[src/rtl/program_loader_ctrl_pkg.sv]
// Shared definitions for the program loader.
// Holds the loader state encoding, the default frame start marker,
// the default image depth and the instruction word width.
package program_loader_ctrl_pkg;

  localparam int unsigned INSTR_W       = 16;
  localparam int unsigned DEPTH_DEF     = 32;
  localparam logic [7:0]  SYNC_BYTE_DEF = 8'hA5;

  // Loader states. ERR lasts one cycle before falling back to IDLE.
  typedef enum logic [2:0] {
    IDLE = 3'd0,
    CNT  = 3'd1,
    HI   = 3'd2,
    LO   = 3'd3,
    CSUM = 3'd4,
    FILL = 3'd5,
    DONE = 3'd6,
    ERR  = 3'd7
  } state_t;

endpackage

[src/rtl/program_loader_ctrl_timeout.sv]
// loader_timeout_counter: reloadable down-counter with expire strobe.
// Ports:
//   clk, rst_n : clock and asynchronous active-low reset
//   load       : reload the counter to LOAD_VAL (has priority over en)
//   en         : count down while high
//   expire     : high while enabled, not reloading, and the count is zero
// With LOAD_VAL = T-1, expire rises T cycles after the last load when
// en stays high throughout.
module loader_timeout_counter #(
  parameter int unsigned LOAD_VAL = 999_999,
  localparam int unsigned W = (LOAD_VAL < 2) ? 1 : $clog2(LOAD_VAL + 1)
) (
  input  logic clk,
  input  logic rst_n,
  input  logic load,
  input  logic en,
  output logic expire
);

  logic [W-1:0] cnt;

  always_ff @(posedge clk or negedge rst_n) begin
    if (!rst_n) begin
      cnt <= W'(LOAD_VAL);
    end else if (load) begin
      cnt <= W'(LOAD_VAL);
    end else if (en && (cnt != '0)) begin
      cnt <= cnt - W'(1);
    end
  end

  assign expire = en && !load && (cnt == '0);

endmodule

[src/rtl/program_loader_ctrl.sv]
// program_loader_ctrl: framed loader for the instruction memory.
// Accepts SYNC, COUNT, 2*N data bytes (high byte first), CSUM from the
// UART receiver and writes each word as soon as its low byte arrives.
// Short images are padded with NOP (0000) words up to DEPTH-1.
// Ports:
//   CLK, RST_N : clock and asynchronous active-low reset
//   rx_valid   : one-cycle byte strobe from the UART receiver
//   rx_data    : received byte
//   reload     : one-cycle request to drop the image and await a new frame
//   mem_we     : instruction memory write enable (one cycle per word)
//   mem_addr   : write address
//   mem_wdata  : write data
//   cpu_hold   : high until a complete, checked image is loaded
//   load_done  : a valid image is present
//   load_error : sticky; last frame failed checksum, count or timeout
//   dbg_state  : current loader state
// Handshake: rx_valid is a strobe with no back-pressure; the loader
// consumes every strobed byte in the cycle it is presented (a byte that
// coincides with reload is dropped). mem_we has no ready; the memory
// must accept one write per cycle.
module program_loader_ctrl
  import program_loader_ctrl_pkg::*;
#(
  parameter int unsigned DEPTH     = DEPTH_DEF,
  parameter int unsigned ADDR_W    = 5,
  parameter logic [7:0]  SYNC_BYTE = SYNC_BYTE_DEF,
  parameter int unsigned TIMEOUT   = 1_000_000
) (
  input  logic               CLK,
  input  logic               RST_N,
  input  logic               rx_valid,
  input  logic [7:0]         rx_data,
  input  logic               reload,
  output logic               mem_we,
  output logic [ADDR_W-1:0]  mem_addr,
  output logic [INSTR_W-1:0] mem_wdata,
  output logic               cpu_hold,
  output logic               load_done,
  output logic               load_error,
  output state_t             dbg_state
);

  // One extra bit so that a count of DEPTH words can be represented and
  // the final LO byte terminates on idx+1 == DEPTH.
  localparam int unsigned IDX_W = ADDR_W + 1;
  localparam logic [IDX_W-1:0] DEPTH_I = IDX_W'(DEPTH);
  localparam logic [IDX_W-1:0] LAST_I  = IDX_W'(DEPTH - 1);
  localparam logic [7:0]       DEPTH_B = 8'(DEPTH);

  state_t           state;
  logic [IDX_W-1:0] n_words;
  logic [IDX_W-1:0] idx;
  logic [IDX_W-1:0] idx_inc;
  logic [7:0]       hi_byte;
  logic [7:0]       xsum;
  logic             tmo_en;
  logic             tmo_expire;

  assign idx_inc   = idx + IDX_W'(1);
  assign dbg_state = state;

  // The inter-byte timer only runs while a frame is in flight.
  always_comb begin
    tmo_en = 1'b0;
    case (state)
      CNT, HI, LO, CSUM: tmo_en = 1'b1;
      default:           tmo_en = 1'b0;
    endcase
  end

  loader_timeout_counter #(
    .LOAD_VAL (TIMEOUT - 1)
  ) u_timeout (
    .clk    (CLK),
    .rst_n  (RST_N),
    .load   (rx_valid),
    .en     (tmo_en),
    .expire (tmo_expire)
  );

  always_ff @(posedge CLK or negedge RST_N) begin
    if (!RST_N) begin
      state      <= IDLE;
      n_words    <= '0;
      idx        <= '0;
      hi_byte    <= '0;
      xsum       <= '0;
      mem_we     <= 1'b0;
      mem_addr   <= '0;
      mem_wdata  <= '0;
      cpu_hold   <= 1'b1;
      load_done  <= 1'b0;
      load_error <= 1'b0;
    end else begin
      mem_we <= 1'b0;
      if (reload) begin
        // Discard whatever is in progress; load_error keeps its value.
        state     <= IDLE;
        load_done <= 1'b0;
        cpu_hold  <= 1'b1;
      end else begin
        case (state)
          IDLE: begin
            if (rx_valid && (rx_data == SYNC_BYTE)) begin
              state <= CNT;
            end
          end

          CNT: begin
            if (rx_valid) begin
              xsum <= rx_data;
              idx  <= '0;
              if (rx_data == 8'd0) begin
                n_words <= DEPTH_I;
                state   <= HI;
              end else if (rx_data > DEPTH_B) begin
                state      <= ERR;
                load_error <= 1'b1;
                load_done  <= 1'b0;
                cpu_hold   <= 1'b1;
              end else begin
                n_words <= IDX_W'(rx_data);
                state   <= HI;
              end
            end else if (tmo_expire) begin
              state      <= ERR;
              load_error <= 1'b1;
              load_done  <= 1'b0;
              cpu_hold   <= 1'b1;
            end
          end

          HI: begin
            if (rx_valid) begin
              hi_byte <= rx_data;
              xsum    <= xsum ^ rx_data;
              state   <= LO;
            end else if (tmo_expire) begin
              state      <= ERR;
              load_error <= 1'b1;
              load_done  <= 1'b0;
              cpu_hold   <= 1'b1;
            end
          end

          LO: begin
            if (rx_valid) begin
              mem_we    <= 1'b1;
              mem_addr  <= idx[ADDR_W-1:0];
              mem_wdata <= {hi_byte, rx_data};
              xsum      <= xsum ^ rx_data;
              idx       <= idx_inc;
              state     <= (idx_inc == n_words) ? CSUM : HI;
            end else if (tmo_expire) begin
              state      <= ERR;
              load_error <= 1'b1;
              load_done  <= 1'b0;
              cpu_hold   <= 1'b1;
            end
          end

          CSUM: begin
            if (rx_valid) begin
              if (rx_data != xsum) begin
                state      <= ERR;
                load_error <= 1'b1;
                load_done  <= 1'b0;
                cpu_hold   <= 1'b1;
              end else if (n_words < DEPTH_I) begin
                // idx already equals n_words: first pad address.
                state <= FILL;
              end else begin
                state      <= DONE;
                load_done  <= 1'b1;
                cpu_hold   <= 1'b0;
                load_error <= 1'b0;
              end
            end else if (tmo_expire) begin
              state      <= ERR;
              load_error <= 1'b1;
              load_done  <= 1'b0;
              cpu_hold   <= 1'b1;
            end
          end

          FILL: begin
            mem_we    <= 1'b1;
            mem_addr  <= idx[ADDR_W-1:0];
            mem_wdata <= '0;
            idx       <= idx_inc;
            if (idx == LAST_I) begin
              state      <= DONE;
              load_done  <= 1'b1;
              cpu_hold   <= 1'b0;
              load_error <= 1'b0;
            end
          end

          DONE: begin
            load_done  <= 1'b1;
            cpu_hold   <= 1'b0;
            load_error <= 1'b0;
          end

          ERR: begin
            state <= IDLE;
          end

          default: begin
            state <= IDLE;
          end
        endcase
      end
    end
  end

endmodule

[config.mk]
export PLATFORM = ihp-sg13g2
export DESIGN_NAME = program_loader_ctrl
export DESIGN_NICKNAME = d
export VERILOG_FILES = /design/src/rtl/program_loader_ctrl_pkg.sv /design/src/rtl/program_loader_ctrl_timeout.sv /design/src/rtl/program_loader_ctrl.sv
export SDC_FILE = /design/constraint.sdc
export NUM_CORES = 1
export LEC_CHECK = 0
export BUFFER_PORTS_ARGS = -buffer_cell sg13g2_buf_1
export CAP_MARGIN = 40
export CORE_ASPECT_RATIO = 0.8
export CORE_MARGIN = 30
export CORE_UTILIZATION = 60
export CTS_CLUSTER_DIAMETER = 150
export DETAILED_ROUTE_END_ITERATION = 7
export GPL_ROUTABILITY_DRIVEN = 0
export PLACE_DENSITY = 0.87
export SKIP_CTS_REPAIR_TIMING = 1
export SYNTH_ARGS = -nofsm -noshare
export SYNTH_HDL_FRONTEND = slang
export SYNTH_HIERARCHICAL = 1
export SYNTH_SLANG_ARGS = --single-unit
export TNS_END_PERCENT = 1
[constraint.sdc]
create_clock -name CLK -period 4.5 [get_ports CLK]
set_input_delay 0.675 -clock CLK [delete_from_list [all_inputs] [get_ports CLK]]
set_output_delay 0.675 -clock CLK [all_outputs]
set_load 0.03 [all_outputs]
Word-level counts from Yosys, hierarchy flattened

Cells that the tools add are included.

Flip-flop bits (word level): 76
Output and inout bits: 28
Logic and storage cells: 129

Equal/unequal tests: 26
Bitwise logic cells: 2
Mux-type cells: 59
Order comparisons: 2
Add/subtract/negate cells: 2
Reductions and logical operators: 26

Operators with widths:

| cell                                                          | count |
|---|---|
| 2-to-1 mux 20 bit                                             | 2 |
| 2-to-1 mux 3 bit                                              | 11 |
| one-hot mux 16 bit (2 select lines)                           | 1 |
| 2-to-1 mux 1 bit                                              | 27 |
| 2-to-1 mux 6 bit                                              | 4 |
| one-hot mux 3 bit (7 select lines)                            | 1 |
| zero test 20 bit                                              | 1 |
| nonzero test 20 bit                                           | 1 |
| subtractor 20 x 1 -> 20 bit, second input constant            | 1 |
| one-hot mux 6 bit (3 select lines)                            | 1 |
| 2-to-1 mux 16 bit                                             | 1 |
| 2-to-1 mux 8 bit                                              | 2 |
| one-hot mux 8 bit (2 select lines)                            | 1 |
| one-hot mux 1 bit (5 select lines)                            | 3 |
| equality test 3 bit, second input constant                    | 4 |
| != test 3 bit, second input constant                          | 4 |
| != test 4 bit, second input constant                          | 3 |
| AND reduction 4 bit                                           | 3 |
| != test 2 bit, second input constant                          | 5 |
| one-hot mux 5 bit (2 select lines)                            | 1 |
| AND reduction 3 bit                                           | 3 |
| equality test 8 bit, second input constant                    | 1 |
| greater-than comparator 8 x 6 -> 1 bit, second input constant | 1 |
| zero test 8 bit                                               | 1 |
| 27 further kinds                                              | 34 |

Logic depth before layout (Yosys ltp)

Gate-level depths: netlist of run 1.

Depth in word-level cells: 9
Depth in mapped cells: 12
Gate-level depth less buffers: 11

Hierarchy

Netlist of run 1, hierarchy kept.

By module, submodules not included:

| module                 | times used | area each (sq um) | cells an instance | seq. area each (sq um) |
|---|---|---|---|---|
| program_loader_ctrl    | 1          | 5343.3            | 311               | 2743.4 |
| loader_timeout_counter | 1          | 1901.5            | 113               | 979.8 |

Worst setup path before layout of run 1

Ideal clock, no wire load.

Path type: reg-to-reg
Start: reg state[0], in the netlist dbg_state[0]
End: reg cpu_hold
Slack: 2.549 ns
Clock period less this slack: 1.951 ns
Buffers on the path: 1
Required time: 4.381 ns
Setup time: 0.119 ns
Data arrival time: 1.832 ns
Cell stages (with the launch flop): 13
Cell sequence: dfrbpq_1 > buf_1 > nor2_1 > xnor2_1 > and4_2 > nand2_1 > nor4_2 > and3_1 > inv_1 > o21ai_1 > and4_1 > nor3_1 > or2_1

Cells in the longest elaborated chain, start to end: 9
Elaborated cells on any way between the ends: 24
Classes of those cells: eq/ne (11); mux (7); reduce/logical (6)

Ends and longest elaborated chain:

| element                                                    | RTL line                          | text |
|---|---|---|
| start: declaration                                         | program_loader_ctrl.sv:50         | `state_t state;` |
| start signal: assignment                                   | program_loader_ctrl.sv:153        | `state <= (idx_inc == n_words) ? CSUM : HI;` |
| equality test 3 x 2 -> 1 bit, or another cell as far along | program_loader_ctrl.sv:65         | `case (state)` |
| OR reduction 4 bit (*)                                     | program_loader_ctrl.sv:65         |  |
| 2-to-1 mux 1 bit (*)                                       | program_loader_ctrl.sv:65         |  |
| via tmo_en                                                 | program_loader_ctrl.sv:56         | `logic tmo_en;` |
| logical AND 1 bit (*) (2 in a row)                         | program_loader_ctrl_timeout.sv:32 | `assign expire = en && !load && (cnt == '0);` |
| via tmo_expire                                             | program_loader_ctrl.sv:57         | `logic tmo_expire;` |
| 2-to-1 mux 1 bit (*)                                       | -                                 |  |
| 2-to-1 mux 1 bit                                           | -                                 |  |
| one-hot mux 1 bit (5 select lines) (*)                     | program_loader_ctrl.sv:102        | `case (state)` |
| 2-to-1 mux 1 bit (*)                                       | program_loader_ctrl.sv:96         | `if (reload) begin` |
| end signal: assignment                                     | program_loader_ctrl.sv:91         | `cpu_hold <= 1'b1;` |
| end signal: assignment                                     | program_loader_ctrl.sv:100        | `cpu_hold <= 1'b1;` |
| end signal: assignment                                     | program_loader_ctrl.sv:120        | `cpu_hold <= 1'b1;` |
| end: declaration                                           | program_loader_ctrl.sv:37         | `output logic cpu_hold,` |

The timed path passes the listed nets; every way through them passes the cells marked *. The select of a mux whose other input is x is not followed.
A chain may end at the register's enable or synchronous reset.

Worst setup path after layout of run 1

Start: reg state[1], in the netlist dbg_state[1]
End: reg cpu_hold

Same word-level chain as after synthesis.

==> run_results.csv, run 1 <==
group,metric,value,unit
setup_path,path_delay_family,"simple AND/OR/NAND/NOR gates",
routing,drtIter0Drc,193,
status,status,"finished, violations left",
routing,drc,0,
clocking,cts.clk_slew.worst_paths,0.03,ns
sta,layout_setup_ws,2.42,ns
cells_and_area,n_fill_cell,536,
sta,rsz0062_at_grt,"no",
clocking,clockBufferDepth,2,
sta,drv_fanout,1,
hold_path,worstHoldStart,"load_error",
cells_and_area,drive_gt1_frac,0.0724,
global_route,metal4_usage,0.000631,
clocking,clkLatencyLatePin,0.33,ns
placed_design,dp_hpwl,10200,um
setup_path,cp.required,4.72,ns
placed_design,place_ws,2.46,ns
logic_synthesis,synth.avg_cell_area,17.1,um2
global_route,grt.busiest_layer,"Metal2",
sta,fin_crit,2.08,ns
setup_path,timing.rr.end,"cpu_hold",
global_route,use_metal2,0.158,
cells_and_area,layout_commonest_cell,"dfrbpq_1",
setup_path,timing.rr.start,"dbg_state[1]",
clocking,cts_buffers,17,
hold_path,hold_path_end,"load_error",
global_route,grt_usage,0.0633,
logic_synthesis,syn_area,0.00724,mm2
cells_and_area,final_cell_mix,"dfrbpq_1 (76), buf_1 (69), o21ai_1 (44)",
sta,drv_slew,0,
logic_synthesis,netlist_instances,424,
clocking,cts_tree,"built",
pwr,p_clk_frac,0.208,
setup_path,critPathMaxStageDelay,0.28,ns
die,row_count,25,
routing,routed_via_density,6.74,
die,die_area,0.0289,mm2
logic_synthesis,yosys_most_used_dff,"dfrbpq_1",
routing,ant_nets,0,
sta,hold_viol,0,
setup_path,crit_path_top_delay_cell,"nor4_2",
global_route,grt_max_degree,17,
cells_and_area,area_growth,9.92,%
pwr,power_switching_share,0.248,
global_route,antenna_found_initial,0,
die,die_x,183,um
sta,finClkSkew,0.00358,ns
logic_synthesis,syn_nets,436,
routing,post_drt_wl_per_cell,26.8,um
clocking,htree_levels,4,
sta,relSlewSlack,0.786,
cells_and_area,n_antenna_cell,0,
placed_design,io_buffer_count,39,
setup_path,setup.worst_path.start_class,"flop",
hold_path,worstHoldPathType,"reg -> reg",
die,initial_core_util,0.626,
sta,tightest_slew,0.537,ns
global_route,grt_pass1_vias,3345,
setup_path,r2r_cells,11,
sta,finalSetupViolCount,0,
routing,first_pass_iters,4,
setup_path,rrSetupSlack,2.42,ns
cells_and_area,nNetsFinal,507,
die,ioPinCount,40,
pwr,ir_worst_vdd,6.07,mV
status,violations,"max-fanout violations",
sta,min_period_over_period,0.462,
global_route,grt_pass1_wl,21100,um
routing,vias,3348,
setup_path,end_kind,"flop",
hold_path,hold-path-cell-count,2,
setup_path,cp.buffers_inverters,1,
die,nWellTaps,0,
global_route,grtUsagemetal3,0.101,
sta,fin_tns_setup,0,ns
setup_path,crit_chain,"nor2_1 > xnor2_1 > and4_2 > nand2_1 > nor4_2 > and3_1 > inv_1 > o21ai_1 > and4_1 > nor3_1 > or2_1",
pwr,p_switching,0.531,mW
die,die_y,158,um
run,cap_violations,0,
pwr,leakagePower,271,nW
setup_path,crit_path_max_fanout,7,
logic_synthesis,synth-warning-count,4,
logic_synthesis,synth-seq-area-share,0.514,
clocking,root_buffer,"buf_4",
global_route,grt-ovfl-total,0,
setup_path,path_depth,11,
sta,fmax,0.481,GHz
pwr,seqPwrFrac,0.581,
routing,wirelength,13300,um
clocking,clkSinkCount,76,
pwr,power_density,269,mW/mm2
pwr,comb_power_share,0.211,
die,design.core.area,0.0116,mm2
pwr,power.internal,1.61,mW
setup_path,crit_type,"reg -> reg",
logic_synthesis,ys_ff_latch,76,
logic_synthesis,yosysUniqueCellTypes,37,
setup_path,critical_path_arrival,2.30,ns
registers in the layout (all words and copies together), names as in the netlist, 3 cells and up:
name and count:
hi_byte 8, mem_wdata 16, n_words 6, dbg_state 3, mem_addr 5, u_timeout/cnt 20
idx 6, xsum 8
metal layers:
metal / vias up / wire [um]
Metal1: 1676 / -
Metal2: 1534 / 6730
Metal3: 134 / 5930
Metal4: 4 / 656
Metal5: - / 33
worst max-delay path by stage:
stage	start	end
after floorplan	dbg_state[0]	cpu_hold
after global placement	rx_valid	cpu_hold
after detailed placement	rx_valid	load_done
after CTS	dbg_state[1]	cpu_hold
after global routing	dbg_state[1]	cpu_hold
final	dbg_state[1]	cpu_hold
tightest hold or removal path, cell delays in order (launching register included):
cell,delay (ns)
dfrbpq_1,0.18
a21oi_1,0.04
nor2_1,0.03
synth_stat cells, types with 6 or more instances:
master / n / share of area
a21oi_1: 22 / 0.028
a221oi_1: 6 / 0.012
and2_1: 8 / 0.010
buf_2: 6 / 0.0075
dfrbpq_1: 76 / 0.51
inv_1: 31 / 0.023
mux2_1: 17 / 0.043
nand2_1: 38 / 0.038
nand2b_1: 8 / 0.010
nand3_1: 24 / 0.030
nand4_1: 8 / 0.012
nor2_1: 25 / 0.025
nor2b_1: 8 / 0.010
nor3_1: 14 / 0.018
o21ai_1: 44 / 0.055
or3_1: 6 / 0.011
xor2_1: 21 / 0.042
per-stage QoR:
stage	hold slack (ns)	power (mW)	instance area (um2)	std cells	util
final	0.282	2.14	7960	497	0.688
after global routing	0.303	2.23	7960	497	0.688
after CTS	0.286	2.15	7960	497	0.688
after detailed placement	0.276	1.70	7550	476	0.653
after global placement	0.271	1.68	7550	476	0.653
after floorplan	0.266	1.56	7240	424	-
area by class of cell:
class	count	area [um2]	share of cell area
flip-flops and latches	76	3720	0.468
multi-input cells	297	3140	0.394
repair buffers	69	501	0.0629
clock buffers	17	392	0.0492
inverters	34	191	0.0239
clock inverters	4	21.8	0.00273
power groups by stage:
stage,Clock (mW),Sequential [mW],Combinational (mW)
3_5_place_dp,0,1.25,0.451
2_1_floorplan,0,1.31,0.250
3_3_place_gp,0,1.24,0.440
5_1_grt,0.479,1.26,0.495
4_1_cts,0.451,1.24,0.456
6_report,0.444,1.24,0.452
cell families after synthesis:
group | Yosys count | synth area share
compound gates | 79 | 0.106
flops | 76 | 0.514
mux | 17 | 0.0426
xor+xnor | 24 | 0.0481
simple gates | 177 | 0.236
buf+inv | 51 | 0.0533
Power figures use the tool's default switching activity.
==> run 2: changes to the inputs <==
Settings changed: CORE_UTILIZATION 60 to 59, PLACE_DENSITY 0.87 to 0.86.
Clock period 4.5 ns to 2.1 ns, I/O delays scaled along.
==> run 2 against run 1 <==
Net effect: the run still ends with max-fanout violations unresolved; critical path depth did not move; clock-buffer cell count did not move; clock power rose by 120%; via count barely moved; worst hold slack got worse by 0.015 ns; total power rose by 120%; maximum frequency rose by 7.9%; clock skew fell by 0.0011 ns; wire length rose by 1.7%; sequential share of layout area fell by 0.18 points; critical path type unchanged; critical endpoint is now dbg_state[1].
==> run_results.csv, run 2 (synthesis gave the netlist of run 1 again) <==
group,metric,value,unit
setup_path,crit_path_top_delay_cell,"dfrbpq_1",
sta,rsz0062_at_grt,"no",
die,ioPinCount,40,
routing,wirelength,13600,um
pwr,power.internal,3.45,mW
global_route,grt-ovfl-total,0,
die,nWellTaps,0,
sta,whs,0.267,ns
cells_and_area,multiInputGateArea,0.00314,mm2
sta,drv_fanout,1,
cells_and_area,largest_reg_flops,20,
sta,finClkSkew,0.00249,ns
die,design.core.area,0.0121,mm2
clocking,htree_levels,4,
cells_and_area,final_cell_mix,"dfrbpq_1 (76), buf_1 (72), o21ai_1 (44)",
cells_and_area,nNetsFinal,511,
clocking,cts_tree,"built",
cells_and_area,drive_gt1_frac,0.0739,
placed_design,place_ws,0.229,ns
die,die_x,184,um
routing,drc,0,
clocking,cts.clk_slew.worst_paths,0.03,ns
pwr,power_density,577,mW/mm2
routing,first_pass_iters,5,
routing,metal2_length,7190,um
pwr,p_switching,1.16,mW
setup_path,critical_path_arrival,2.15,ns
setup_path,setup.worst_path.start_class,"flop",
setup_path,crit_type,"reg -> reg",
sta,fmax,0.519,GHz
pwr,power_switching_share,0.252,
global_route,grt_max_degree,17,
pwr,p_clk_frac,0.208,
clocking,clockBufferDepth,2,
sta,fin_tns_setup,0,ns
setup_path,crit_path_max_fanout,8,
pwr,seqPwrFrac,0.577,
sta,relSlewSlack,0.756,
placed_design,io_buffer_count,39,
routing,route.metal3.wl,5900,um
pwr,total_power,4.61,mW
cells_and_area,instances_no_fill,501,
die,row_count,26,
placed_design,dp_cells,479,
setup_path,critPathMaxStageDelay,0.25,ns
clocking,clkLatencyLatePin,0.33,ns
setup_path,cp.required,2.32,ns
clocking,cts_buffers,17,
cells_and_area,reg_top3,"u_timeout/cnt: 20 flops, mem_wdata: 16 flops",
pwr,comb_power_share,0.215,
sta,drv_slew,0,
status,violations,"max-fanout violations",
routing,vias,3346,
global_route,antenna_found_initial,0,
sta,finalSetupViolCount,0,
routing,routed_via_density,6.68,
cells_and_area,area_growth,10.3,%
routing,drtIter0Drc,163,
die,die_y,159,um
cells_and_area,seqCellArea,0.00372,mm2
die,die_area,0.0293,mm2
status,status,"finished, violations left",
die,initial_core_util,0.598,
cells_and_area,top_register,"u_timeout/cnt",
routing,ant_nets,0,
global_route,grt_pass1_wl,21700,um
sta,fin_crit,1.93,ns
run,cap_violations,0,
clocking,clkSinkCount,76,
routing,metal4_wirelength,463,um
sta,hold_viol,0,
cells_and_area,layout_commonest_cell,"dfrbpq_1",
pwr,leakagePower,304,nW
sta,tightest_slew,0.613,ns
hold_path,worstHoldPathType,"in -> reg",
global_route,grt_usage,0.0633,
pwr,ir_worst_vdd,7.51,mV
cells_and_area,n_fill_cell,564,
routing,post_drt_wl_per_cell,27.1,um
clocking,root_buffer,"buf_4",
placed_design,dp_hpwl,10200,um
sta,layout_setup_ws,0.173,ns
global_route,grt_pass1_vias,3373,
cells_and_area,n_antenna_cell,0,
sta,min_period_over_period,0.918,
setup_path,end_kind,"flop",
setup_path,crit_chain,"nor2_1 > xnor2_1 > and4_2 > nand2_1 > nor4_2 > and3_1 > nor2_1 > nor3_1 > a21oi_1 > nor3_1 > a21o_1",
==> run 2: power by group through the flow <==
stage	sequential [mW]	clock [mW]	combinational [mW]
2_1_floorplan	2.81	0	0.536
5_1_grt	2.69	1.03	1.08
6_report	2.66	0.959	0.990
4_1_cts	2.66	0.973	0.990
3_3_place_gp	2.66	0	0.942
3_5_place_dp	2.68	0	0.976
==> run 2: critical path: cells and delay by family (launching register included) <==
family | cells | cell delay [ns]
compound gates | 2 | 0.17
simple gates | 8 | 1.23
flops | 1 | 0.25
xor+xnor | 1 | 0.16
==> run 2: worst paths after layout <==
check	slack (ns)	from	endpoint	cells past startpoint
hold reg to reg	0.28	load_error	load_error	2
min in group asynchronous	0.41	RST_N	mem_wdata[15]	2
max in group asynchronous	1.33	RST_N	u_timeout/cnt[8]	3
setup reg to reg	0.17	dbg_state[1]	dbg_state[1]	11
hold / removal	0.27	rx_data[3]	mem_wdata[3]	3
setup / recovery	0.17	dbg_state[1]	dbg_state[1]	11
==> run 2: metal layers <==
metal / track usage / vias up / part of all wire
Metal1: - / 1684 / -
Metal4: 0.00149 / 2 / 0.034
Metal5: 0 / - / 0.0013
Metal3: 0.101 / 105 / 0.43
Metal2: 0.156 / 1555 / 0.53
==> run 2: final cells by class <==
cell class | count | area share
Multi-Input combinational cell | 297 | 0.392
Sequential cell | 76 | 0.466
Inverter | 34 | 0.0238
Clock inverter | 4 | 0.00272
Timing Repair Buffer | 73 | 0.0665
Clock buffer | 17 | 0.0490
==> run 2: through the flow <==
stage          instance area [um2]  utilization
2_1_floorplan                 7240            -
3_3_place_gp                  7570        0.625
3_5_place_dp                  7570        0.625
4_1_cts                       7990        0.659
5_1_grt                       7990        0.659
6_report                      7990        0.659
